$ cat config.mk
export PLATFORM = asap7
export DESIGN_NAME = decoder_rr_arbiter
export DESIGN_NICKNAME = d
export VERILOG_FILES = /design/src/rtl/decoder_pkg.sv /design/src/rtl/decoder_rr_arbiter_dec.sv /design/src/rtl/decoder_rr_arbiter.sv
export SDC_FILE = /design/constraint.sdc
export NUM_CORES = 1
export LEC_CHECK = 0
export BUFFER_PORTS_ARGS = -buffer_cell BUFx2_ASAP7_75t_R
export CAP_MARGIN = 25
export CORE_MARGIN = 0.5
export CORE_UTILIZATION = 50
export CORNER = WC
export CTS_BUF_LIST = BUFx4_ASAP7_75t_R BUFx8_ASAP7_75t_R BUFx16f_ASAP7_75t_R
export CTS_CLUSTER_DIAMETER = 50
export DETAILED_ROUTE_END_ITERATION = 10
export HOLD_SLACK_MARGIN = 5.0
export PLACE_DENSITY = 0.8
export REMOVE_ABC_BUFFERS = 1
export SLEW_MARGIN = 20
export SYNTH_ARGS = -nofsm -noshare
export SYNTH_HDL_FRONTEND = slang
export SYNTH_SLANG_ARGS = --single-unit
$ cat constraint.sdc
# times in ps, capacitances in fF
create_clock -name clk -period 590 [get_ports clk]
set_clock_uncertainty 5 [all_clocks]
set_input_delay 29.5 -clock clk [delete_from_list [all_inputs] [get_ports clk]]
set_output_delay 29.5 -clock clk [all_outputs]
set_load 10 [all_outputs]
$ cat src/rtl/decoder_pkg.sv
// Shared definitions for the round-robin decoder arbiter: FSM state encoding
// and requester geometry.
package decoder_pkg;

    localparam int unsigned N_REQ = 8;
    localparam int unsigned IDX_W = 3;

    typedef enum logic [0:0] {
        ST_IDLE  = 1'b0,
        ST_GRANT = 1'b1
    } state_e;

endpackage

$ cat src/rtl/decoder_rr_arbiter_dec.sv
// 3-to-8 one-hot decoder with enable; all outputs low when disabled.
module decoder_rr_arbiter_dec (
    input  logic       i_a,
    input  logic       i_b,
    input  logic       i_c,
    input  logic       i_en,
    output logic [7:0] o_d
);

    // Drive the single output selected by {c,b,a} when enabled.
    always_comb begin
        o_d = 8'h00;
        if (i_en) begin
            o_d[{i_c, i_b, i_a}] = 1'b1;
        end
    end

endmodule

$ cat src/rtl/decoder_rr_arbiter.sv
// Round-robin arbiter over 8 requesters with a registered grant index that
// drives a 3-to-8 decoder to form the one-hot grant.
// Optional feature: define DECODER_ARB_TIMEOUT_EN to force release of a grant
// after HOLD_MAX cycles, signalled by a one-cycle timeout pulse.
module decoder_rr_arbiter
    import decoder_pkg::*;
#(
    parameter int unsigned HOLD_MAX = 16
) (
    input  logic       clk,
    input  logic       rst_n,
    input  logic       en,
    input  logic [7:0] req,
    input  logic       done,
    output logic [7:0] gnt,
    output logic       sel_a,
    output logic       sel_b,
    output logic       sel_c,
    output logic       busy,
    output logic       timeout
);

    state_e           r_state;
    logic [IDX_W-1:0] r_ptr;
    logic [IDX_W-1:0] r_idx;
    logic [IDX_W-1:0] w_pick;
    logic             w_rel_normal;
    logic             w_hold_hit;
    logic             w_release;

    // First set request at or above p, wrapping 7->0; index arithmetic wraps mod 8.
    function automatic logic [IDX_W-1:0] rr_pick(input logic [N_REQ-1:0] r,
                                                 input logic [IDX_W-1:0] p);
        logic [IDX_W-1:0] idx;
        logic             found;
        rr_pick = p;
        found   = 1'b0;
        for (int k = 0; k < N_REQ; k++) begin
            idx = p + IDX_W'(k);
            if (!found && r[idx]) begin
                rr_pick = idx;
                found   = 1'b1;
            end
        end
    endfunction

    // Priority search and release conditions for the current grant.
    always_comb begin
        w_pick       = rr_pick(req, r_ptr);
        w_rel_normal = !en || done || !req[r_idx];
        w_release    = w_rel_normal || w_hold_hit;
    end

`ifdef DECODER_ARB_TIMEOUT_EN
    localparam int unsigned CNT_W = $clog2(HOLD_MAX + 1);

    logic [CNT_W-1:0] r_cnt;
    logic             r_timeout;

    assign w_hold_hit = (r_state == ST_GRANT) && (r_cnt == CNT_W'(HOLD_MAX - 1));
    assign timeout    = r_timeout;

    // Count elapsed GRANT cycles; pulse timeout only when the limit alone ends a grant.
    always_ff @(posedge clk or negedge rst_n) begin
        if (!rst_n) begin
            r_cnt     <= '0;
            r_timeout <= 1'b0;
        end else begin
            r_timeout <= w_hold_hit && !w_rel_normal;
            if (r_state == ST_GRANT && !w_release) begin
                r_cnt <= r_cnt + 1'b1;
            end else begin
                r_cnt <= '0;
            end
        end
    end
`else
    logic w_unused_hold;

    assign w_hold_hit    = 1'b0;
    assign timeout       = 1'b0;
    assign w_unused_hold = ^HOLD_MAX;
`endif

    // Arbitration FSM: grant from IDLE, release from GRANT and advance the pointer.
    always_ff @(posedge clk or negedge rst_n) begin
        if (!rst_n) begin
            r_state <= ST_IDLE;
            r_ptr   <= '0;
            r_idx   <= '0;
        end else begin
            case (r_state)
                ST_IDLE: begin
                    if (en && (req != 8'h00)) begin
                        r_state <= ST_GRANT;
                        r_idx   <= w_pick;
                    end
                end
                ST_GRANT: begin
                    if (w_release) begin
                        r_state <= ST_IDLE;
                        r_ptr   <= r_idx + 3'd1;
                    end
                end
                default: r_state <= ST_IDLE;
            endcase
        end
    end

    assign busy  = (r_state == ST_GRANT);
    assign sel_a = r_idx[0];
    assign sel_b = r_idx[1];
    assign sel_c = r_idx[2];

    decoder_rr_arbiter_dec u_dec (
        .i_a  (sel_a),
        .i_b  (sel_b),
        .i_c  (sel_c),
        .i_en (busy),
        .o_d  (gnt)
    );

endmodule

=== Word-level counts from Yosys, hierarchy flattened ===
Cells that the tools add are included.

* Divide/modulo/power cells: 0
* Equal/unequal tests: 0
* Multiplexer cells: 38
* $mul: 0
* Shifts and indexed selects: 0
* Bitwise logic cells: 1
* Reduce and logical (&&, ||, !) cells: 23
* Order comparisons: 10
* Add/sub/neg operators: 8

{| class="wikitable"
|+ Operators with widths
! operator !! count
|-
| < comparator 3 x 4 -> 1 bit (second input constant) || 9
|-
| binary-select mux 1 bit (select 3 bit) || 9
|-
| 2-to-1 mux 3 bit || 7
|-
| 2-to-1 mux 1 bit || 19
|-
| adder 3 bit (second input constant) || 4
|-
| logical AND 1 bit || 9
|-
| zero test 1 bit || 9
|-
| 2-to-1 mux 8 bit || 1
|-
| nonzero test 8 bit || 1
|-
| adder 3 x 1 -> 3 bit (second input constant) || 2
|-
| adder 3 x 2 -> 3 bit (second input constant) || 2
|-
| AND reduction 2 bit || 2
|-
| demux 1 bit (select 3 bit) || 1
|-
| >= comparator 3 x 1 -> 1 bit (second input constant) || 1
|-
| logical OR 1 bit || 2
|-
| case mux 1 bit (2 select lines) || 1
|-
| inverter 1 bit || 1
|}

* Memories: 0
* RAM bits: 0
* Output and inout port bits: 13
* Register bits after elaboration: 7
* Word-level logic and storage cells: 83
* Input bits: 12
* Bits in latches: 0
* Bits in read-only memories: 0

=== Longest topological paths before layout ===
Gate-level depths: netlist (run 1).

* Word-level depth: 24
* Mapped depth: 11
* Mapped depth without buffers: 8

=== Cells and area by module ===
A second synthesis (run 1) with hierarchy kept.

* Cell total of the unflattened synthesis: 184
* Area, all modules: 21.272 µm²

{| class="wikitable"
|+ Modules (own cells, without submodules)
! module !! area each (µm²) !! seq. area each (µm²) !! instances !! cells an instance
|-
| decoder_rr_arbiter || 20.091 || 2.654 || 1 || 172
|-
| decoder_rr_arbiter_dec || 1.181 || 0.000 || 1 || 12
|}

=== Worst setup path before layout (run 1) ===
Ideal clock, no wire load.

* Path type: register -> register
* From: register r_ptr[0]
* To: register r_idx[1]
* Path slack: 33.5 ps
* Clock period less this slack: 556.5 ps
* Library setup time: 35.0 ps
* Data arrival time: 516.5 ps
* Path buffers: 2
* Required time: 550.0 ps
* Stages on the path, launching flop included: 11
* Cells stage by stage: DFFASRHQNx1 BUFx12f AND2x2 AO21x1 AOI221x1 AND4x1 BUFx3 AND5x1 AND3x1 OR5x1 AND3x2

* Longest elaborated chain between the ends: 24
* Elaborated cells between the ends (all ways): 51
* Those cells by class: add/sub (7); mux (30); reduce/logical (14)

{| class="wikitable"
|+ RTL lines
! item !! RTL line !! source
|-
| from (decl) || decoder_rr_arbiter.sv:24 || <nowiki>logic [IDX_W-1:0] r_ptr;</nowiki>
|-
| from (signal assigned) || decoder_rr_arbiter.sv:102 || <nowiki>r_ptr <= r_idx + 3'd1;</nowiki>
|-
| parallel branches: the longest is 23 deep, another holds adder 3 x 1 -> 3 bit || -- ||
|-
| 2-to-1 mux 3 bit * || decoder_rr_arbiter.sv:40 || <nowiki>if (!found && r[idx]) begin</nowiki>
|-
| to (signal assigned) || decoder_rr_arbiter.sv:96 || <nowiki>r_idx <= w_pick;</nowiki>
|-
| to (decl) || decoder_rr_arbiter.sv:25 || <nowiki>logic [IDX_W-1:0] r_idx;</nowiki>
|}

Every way passes the cells marked *. The select of a mux whose other input is x is not followed.
A chain may end at the register's enable or synchronous reset.

=== Final worst setup path (run 1) ===
Same ends and word-level chain as after synthesis.

==> impl_metrics.yaml, run 1 <==
status:
  status: "completed"
global_routing:
  use_m4: 0.00969
  grt_pass1_wl_um: 730
  grt_overflow_total: 0
  track_usage: 0.109
  global_route.usage.m2: 0.267
  grt_pass1_vias: 1631
  busiest_layer: "M2"
  grt_max_degree: 23
  gr-usage-m3: 0.216
sta:
  worst_pin_slew_ps: 136
  period_share: 0.958
  fin_crit_ps: 565
  max_freq_mhz: 1770
  rsz0062_at_grt: "false"
  finalSetupViolations: 0
  hold_viol: 0
  drv_slew: 0
  fin_tns_setup_ps: 0
  slew_headroom: 0.576
hold_path:
  whs_endpoint: "busy"
  worstHoldStart: "done"
  worstHoldPathCells: 3
  min-delay-path-class: "in -> reg"
placed_design:
  gp_congestion: 0.531
  portBuffers: 23
  hpwlAfterDp_um: 364
floorplanning:
  die_h_um: 7.40
  io_pins: 25
  start_util: 0.522
  dieArea_um2: 54.8
  die_w_um: 7.40
  core_area_um2: 39.2
  rows: 23
worst_setup_path:
  cp-end-kind: "flip-flop"
  r2r-start: "r_ptr[0]"
  arrival_ps: 621
  r2r_setup_slack_ps: 25
  crit_path_start_kind: "flip-flop"
  reg2reg_depth: 9
  critical_path.max_fanout: 22
  path_class: "reg -> reg"
  r2r_end: "r_idx[1]"
  required_ps: 646
routing:
  wirelength_um: 443
  drc_errors: 0
  routed_via_density: 7.03
  drt_pass1_iterations: 2
  wl_m2_um: 175
  drt_first_iter_violations: 30
  drtAntennaViolNets: 0
  num_vias: 1862
  wl_m4_um: 38
  avgRoutedWirePerCell_um: 1.67
  wl_m3_um: 212
layout:
  antennaDiodeCount: 0
  drive_above_1_share: 0.420
  fin_util: 0.612
  final_common_cell: "BUFx2"
  syn_to_final_growth_pct: 17.2
  final_nets: 232
  layout_common_cells: "BUFx2, AND2x2, AND3x1, NAND2x1, INVx1"
yosys:
  ys_async_sr_fraction: 1.00
  ys_seq_area_frac: 0.130
  yosysWarnings: 1
  ys_ff_latch: 7
  ys.flop_type: "DFFASRHQNx1"
  syn-cell-area_um2: 20.5
  syn_inst: 182
  syn_avg_cell_area_um2: 0.113
  synthDistinctLibCells: 34
clock_network:
  cts_root_buffer: "BUFx4"
  clkSinkCount: 7
  cts.path.max_buffers: 2
  clkTransAtPathRegs_ps: 19
  clk_latency_ps: 65
  numCtsBuffers: 3
  cts_max_level: 1
  cts_tree: "done"
power:
  internal_power_uw: 133
  ir_drop_mv: 3.36
  pwr-share-comb: 0.854
  p_clk_frac: 0.050
  netSwitchingFraction: 0.507
  leakage_nw: 243
  p_sw_uw: 137
  p_per_area_mw_per_mm2: 11300
  power.share.sequential: 0.096
job:
  max_cap_violations: 0
## metal layers
metal / up-vias / part of all wire
M1: 738 / -
M2: 977 / 0.40
M3: 125 / 0.48
M4: 22 / 0.086
M5: 0 / 0.038
M6: 0 / 0
M7: - / 0
## what timing repair did
action	4_1_cts	5_1_grt
setup buffers	0	2
endpoints found under the hold margin	7	0
setup endpoints to repair	0	1
resized for setup	0	1
hold buffers	3	0
## Yosys cell counts (5+ instances only)
library cell / n / area [um2]
AND2x2: 20 / 1.75
INVx1: 15 / 0.656
OA211x2: 13 / 1.52
AND4x1: 7 / 0.714
OAI21x1: 9 / 1.05
DFFASRHQNx1: 7 / 2.65
AOI221x1: 6 / 1.22
NAND2x1: 17 / 1.49
OR3x1: 9 / 0.787
AND3x1: 17 / 1.49
NOR2x1: 7 / 0.612
OA21x2: 5 / 0.510
BUFx2: 7 / 0.510
AO21x1: 7 / 0.612
## power groups by stage
stage,Combinational [mW],Sequential (mW),Clock [mW]
after floorplan,0.180,0.0364,0
after global placement,0.226,0.0260,0
after detailed placement,0.228,0.0261,0
after CTS,0.228,0.0258,0.0136
after global routing,0.241,0.0264,0.0142
final,0.231,0.0259,0.0135
## through the flow
| stage | instance area (um2) | total power [mW] | instances | setup WS [ps] | hold WS, ps |
|---|---|---|---|---|---|
| 6_report | 24.0 | 0.270 | 265 | 24.6 | 13.1 |
| 5_1_grt | 24.0 | 0.282 | 265 | 6.96 | 13.3 |
| 4_1_cts | 23.8 | 0.268 | 263 | 17.8 | 13.5 |
| 3_5_place_dp | 23.2 | 0.254 | 256 | 18.5 | 25.6 |
| 3_3_place_gp | 23.2 | 0.252 | 256 | 26.2 | 25.5 |
| 2_1_floorplan | 19.4 | 0.217 | 177 | -110 | -3.75 |
## final cells by class
cell class              count  area, um2
clock buffers               4      0.408
fillers                   217       15.2
inverters                  15      0.656
multi-input cells         147       15.7
flip-flops and latches      7       2.65
well taps                  46       1.34
tie cells                   8      0.350
repair buffers             38       2.87
## cells by family (layout without fill, tap and decap cells)
logic type,Yosys count,count (layout),synth area share
flip-flops,7,7,0.130
buffers and inverters,26,57,0.0996
AND/OR/NAND/NOR,89,89,0.397
XOR/XNOR,4,4,0.0313
AO/OA/AOI/OAI,54,54,0.338
other,2,8,0.00427
## state kept, by name, summed over array words and instances, names as in the netlist
name,cells
busy,1
r_idx,3
r_ptr,3
## how the worst max path moves through the flow
stage | startpoint | end | cells past startpoint
6_report | r_ptr[0] | r_idx[1] | 9
5_1_grt | r_ptr[0] | r_idx[1] | 9
4_1_cts | r_ptr[0] | r_idx[1] | 9
3_5_place_dp | r_ptr[0] | r_idx[1] | 9
3_3_place_gp | r_ptr[0] | r_idx[1] | 9
2_1_floorplan | r_ptr[0] | r_idx[1] | 8
## critical path, stage by stage, from the launching register on
cell	delay, ps
DFFASRHQNx1	92
BUFx6f	47
BUFx2	46
OA211x2	53
OR3x1	60
AND2x2	42
AO32x1	54
OA221x2	55
OR5x1	72
AND3x2	30
No activity file was read; power rests on OpenSTA's default activity.
==> run 2: changes to the inputs <==
--- a/config.mk
+++ b/config.mk
@@ -7,11 +7,11 @@
 export LEC_CHECK = 0
 export BUFFER_PORTS_ARGS = -buffer_cell BUFx2_ASAP7_75t_R
 export CAP_MARGIN = 25
-export CORE_MARGIN = 0.5
+export CORE_MARGIN = 1
 export CORE_UTILIZATION = 50
 export CORNER = WC
 export CTS_BUF_LIST = BUFx4_ASAP7_75t_R BUFx8_ASAP7_75t_R BUFx16f_ASAP7_75t_R
-export CTS_CLUSTER_DIAMETER = 50
+export CTS_CLUSTER_DIAMETER = 25
 export DETAILED_ROUTE_END_ITERATION = 10
 export HOLD_SLACK_MARGIN = 5.0
 export PLACE_DENSITY = 0.8
==> run 2 against run 1 <==
Maximum frequency shrank 1.4%. Register-to-register slack lost 8 ps. Sequential power grew 3%. Critical path depth is the same. Largest power group unchanged.
==> impl_metrics.yaml, run 2 (synthesized netlist as in run 1, its figures left out) <==
status:
  status: "completed"
floorplanning:
  dieArea_um2: 70.6
  die_w_um: 8.40
  rows: 23
  core_area_um2: 39.6
  die_h_um: 8.40
  io_pins: 25
  start_util: 0.518
routing:
  wl_m4_um: 58
  wl_m3_um: 232
  num_vias: 1858
  routed_via_density: 6.98
  wl_m2_um: 163
  drt_first_iter_violations: 49
  avgRoutedWirePerCell_um: 1.77
  wirelength_um: 472
  drtAntennaViolNets: 0
  drt_pass1_iterations: 4
  drc_errors: 0
worst_setup_path:
  r2r_end: "r_idx[1]"
  r2r_setup_slack_ps: 17
  reg2reg_depth: 9
  cp-startpoint: "r_ptr[0]"
  cp-end-kind: "flip-flop"
  max_stage_delay_ps: 93
  crit_cells: 9
  required_ps: 622
  cp.buffers_inverters: 1
  crit_path_cell_trace: "BUFx6f -> NAND2x1 -> OA211x2 -> OR3x1 -> AND4x2 -> AND5x1 -> AND3x1 -> OR5x1 -> AND3x2"
  endpoint: "r_idx[1]"
  critPathTopFamily: "simple AND/OR/NAND/NOR gates"
  crit_path_start_kind: "flip-flop"
  r2r-start: "r_ptr[0]"
  slowest_stage: "DFFASRHQNx1"
  critical_path.max_fanout: 24
  path_class: "reg -> reg"
  arrival_ps: 605
global_routing:
  grt_pass1_wl_um: 788
  grt_overflow_total: 0
  grt_max_degree: 25
  grt_pass1_vias: 1713
  track_usage: 0.0882
layout:
  syn_to_final_growth_pct: 17.8
  design_area_um2: 24.1
  drive_above_1_share: 0.427
  multi_input_area_um2: 15.7
  layout_common_cells: "BUFx2, AND2x2, AND3x1, NAND2x1, INVx1"
  final_common_cell: "BUFx2"
  fin_util: 0.610
  fill_cells: 232
  final_nets: 233
  antennaDiodeCount: 0
  seq_area_um2: 2.65
clock_network:
  cts_root_buffer: "BUFx4"
  cts_max_level: 1
  numCtsBuffers: 3
  clkSinkCount: 7
  cts_tree: "done"
  clk_latency_ps: 67
  clkTransAtPathRegs_ps: 22
  cts.path.max_buffers: 2
job:
  max_cap_violations: 0
power:
  leakage_nw: 246
  p_per_area_mw_per_mm2: 11400
  ir_drop_mv: 3.03
sta:
  worst_pin_slew_ps: 129
  finalSetupViolations: 0
  hold_viol: 0
  slew_headroom: 0.598
  drv_slew: 0
  max_freq_mhz: 1740
  period_share: 0.972
  fin_crit_ps: 573
  rsz0062_at_grt: "false"
placed_design:
  gp_congestion: 0.558
  portBuffers: 23
  hpwlAfterDp_um: 392
  placed_cell_area_um2: 23.3
hold_path:
  min-delay-path-class: "in -> reg"
run 2: cell types whose count changed in the layout (fill, tap and decap cells not counted):
cell and change:
BUFx3 -2, INVx1 -1, INVx2 +1, BUFx2 +2, BUFx6f +1
run 2: how the worst min path moves through the flow:
stage,from,to,depth (start not counted)
floorplan,rst_n,busy,0
global placement,rst_n,busy,1
detailed placement,rst_n,busy,1
CTS,done,busy,3
global route,done,busy,3
finish,done,busy,3
run 2: cell type report:
class / count / share of cell area
tap: 46 / 0.0556
inverter: 15 / 0.0278
timing repair buffer: 39 / 0.124
tie: 8 / 0.0145
sequential: 7 / 0.110
multi-input combinational: 147 / 0.651
clock buffer: 4 / 0.0169
run 2: timing repair:
| item | 4_1_cts | 5_1_grt |
|---|---|---|
| endpoints found under the hold margin | 7 | 0 |
| setup buffers | 0 | 2 |
| setup endpoints to repair | 0 | 2 |
| hold buffers | 3 | 0 |
| gates resized for setup | 0 | 2 |
run 2: per-layer routing:
metal | GRT usage | vias up | share of wire
M4 | 0.0174 | 20 | 0.12
M7 | 0 | - | 0
M1 | - | 740 | -
M2 | 0.203 | 963 | 0.35
M3 | 0.180 | 135 | 0.49
M5 | 0.0265 | 0 | 0.038
M6 | 0 | 0 | 0
run 2: where the power goes:
part	internal (mW)	switching, mW	leakage, nW
Clock	0.00944	0.00467	6.60
Sequential	0.0188	0.00774	17.5
Combinational	0.106	0.128	222
run 2: metrics by stage:
stage                     cells  total power [mW]  TNS (ps)  hold WS (ps)  worst slack [ps]
after floorplan             177             0.217      -277         -3.75              -110
after global routing        266             0.284         0          15.6              6.55
after global placement      257             0.254         0          26.4              18.7
after detailed placement    257             0.255         0          26.6              13.9
after CTS                   264             0.270         0          13.5              8.74
final                       266             0.275         0          14.9              16.5
run 2: worst register-to-register path, stage by stage, from the launching register on:
cell and delay [ps]:
DFFASRHQNx1 93, BUFx6f 48, NAND2x1 46, OA211x2 49, OR3x1 41, AND4x2 72
AND5x1 65, AND3x1 47, OR5x1 35, AND3x2 41
==> run 3: changes to the inputs <==
--- a/config.mk
+++ b/config.mk
@@ -7,14 +7,16 @@
 export LEC_CHECK = 0
 export BUFFER_PORTS_ARGS = -buffer_cell BUFx2_ASAP7_75t_R
 export CAP_MARGIN = 25
+export CELL_PAD_IN_SITES_DETAIL_PLACEMENT = 2
+export CELL_PAD_IN_SITES_GLOBAL_PLACEMENT = 2
 export CORE_MARGIN = 1
-export CORE_UTILIZATION = 50
+export CORE_UTILIZATION = 36
 export CORNER = WC
 export CTS_BUF_LIST = BUFx4_ASAP7_75t_R BUFx8_ASAP7_75t_R BUFx16f_ASAP7_75t_R
 export CTS_CLUSTER_DIAMETER = 25
 export DETAILED_ROUTE_END_ITERATION = 10
 export HOLD_SLACK_MARGIN = 5.0
-export PLACE_DENSITY = 0.8
+export PLACE_DENSITY = 0.89
 export REMOVE_ABC_BUFFERS = 1
 export SLEW_MARGIN = 20
 export SYNTH_ARGS = -nofsm -noshare
==> run 3 against run 2 <==
Die area is 29% higher. First-iteration DRC count fell by 4.1%. Non-clock buffer count up 1. Critical path type unchanged. Highest routed layer unchanged.
==> impl_metrics.yaml, run 3 (synthesized netlist as in run 1, its figures left out) <==
routing:
  drt_first_iter_violations: 47
  avgRoutedWirePerCell_um: 2.21
  drtAntennaViolNets: 0
  num_vias: 1929
  drt_pass1_iterations: 4
  drc_errors: 0
  wirelength_um: 607
  routed_via_density: 7.01
layout:
  syn_to_final_growth_pct: 19.3
  final_common_cell: "BUFx2"
  design_area_um2: 24.4
  final_nets: 234
  antennaDiodeCount: 0
  layout_common_cells: "BUFx2, AND2x2, AND3x1, NAND2x1, INVx1"
  fin_cells: 275
  drive_above_1_share: 0.425
global_routing:
  grt_max_degree: 19
  grt_pass1_vias: 1848
  grt_overflow_total: 0
  track_usage: 0.0830
  grt_pass1_wl_um: 941
job:
  max_cap_violations: 0
sta:
  worst_pin_slew_ps: 143
  rsz0062_at_grt: "false"
  drv_slew: 0
  period_share: 0.975
  fin_crit_ps: 575
  max_freq_mhz: 1740
  fin_tns_setup_ps: 0
  hold_viol: 0
  slew_headroom: 0.554
  whs_ps: 15.1
  finalSetupViolations: 0
worst_setup_path:
  critical_path.max_fanout: 15
  crit_path_start_kind: "flip-flop"
  path_class: "reg -> reg"
  required_ps: 622
  reg2reg_depth: 10
  arrival_ps: 608
  cp-end-kind: "flip-flop"
power:
  power.share.sequential: 0.094
  pwr-share-comb: 0.855
  ir_drop_mv: 1.55
  leakage_nw: 247
  p_clk_frac: 0.051
  p_per_area_mw_per_mm2: 11500
  netSwitchingFraction: 0.516
  p_sw_uw: 145
  internal_power_uw: 135
floorplanning:
  rows: 27
  die_h_um: 9.54
  core_area_um2: 54.7
  io_pins: 25
  die_w_um: 9.54
  dieArea_um2: 91.1
  start_util: 0.374
clock_network:
  clkTransAtPathRegs_ps: 22
  cts_max_level: 1
  cts_tree: "done"
  clkSinkCount: 7
  numCtsBuffers: 3
  cts_root_buffer: "BUFx4"
  clk_latency_ps: 67
  cts.path.max_buffers: 2
hold_path:
  worstHoldPathCells: 3
  min-delay-path-class: "in -> reg"
placed_design:
  placed_cell_area_um2: 23.6
  portBuffers: 23
  hpwlAfterDp_um: 490
  dp.cells: 266
  gp_congestion: 0.518
status:
  status: "completed"
run 3: path summary, 6_finish.rpt:
path	end	start	slack (ps)
hold / removal	busy	done	15
hold reg to reg	busy	busy	89
setup / recovery	r_idx[0]	r_ptr[0]	15
max in group asynchronous	busy	rst_n	536
min in group asynchronous	r_ptr[1]	rst_n	25
setup reg to reg	r_idx[0]	r_ptr[0]	15
run 3: what timing repair did:
action	CTS	global route
resized for setup	0	1
hold buffers	3	0
endpoints found under the setup margin	0	2
setup buffers	0	2
hold endpoints to repair	7	0
run 3: routing by layer:
layer	part of all wire	vias up	global-route usage	wire, um
M1	-	742	-	-
M2	0.40	1070	0.189	240
M3	0.52	97	0.178	313
M4	0.064	20	0.0133	39
M5	0.023	0	0.0173	14
M6	0	0	0	0
M7	0	-	0	0
run 3: layout make-up:
class / instances / area (um2)
multi-input cells: 147 / 15.7
clock buffers: 4 / 0.408
tie cells: 8 / 0.350
flip-flops and latches: 7 / 2.65
inverters: 15 / 0.656
well taps: 54 / 1.57
fillers: 388 / 30.3
repair buffers: 40 / 3.08
run 3: power groups by stage:
stage | combinational (mW) | clock [mW] | sequential [mW]
2_1_floorplan | 0.180 | 0 | 0.0364
3_3_place_gp | 0.231 | 0 | 0.0262
3_5_place_dp | 0.234 | 0 | 0.0265
4_1_cts | 0.235 | 0.0142 | 0.0263
5_1_grt | 0.248 | 0.0147 | 0.0268
6_report | 0.239 | 0.0143 | 0.0264
run 3: critical path: stages, from the launching register on:
cell and delay, ps:
DFFASRHQNx1 107, BUFx6f 48, BUFx3 36, OA211x2 51, OR3x1 61, AND4x2 44
BUFx2 42, AND3x1 29, OR3x1 44, XNOR2x2 44, OA21x2 29
run 3: stage by stage:
step                      utilization  total power, mW  setup WS [ps]
after floorplan                     -            0.217           -110
after global placement          0.432            0.258           23.5
after detailed placement        0.432            0.261           10.7
after CTS                       0.443            0.276           9.23
after global routing            0.447            0.290           3.74
final                           0.447            0.280           14.6
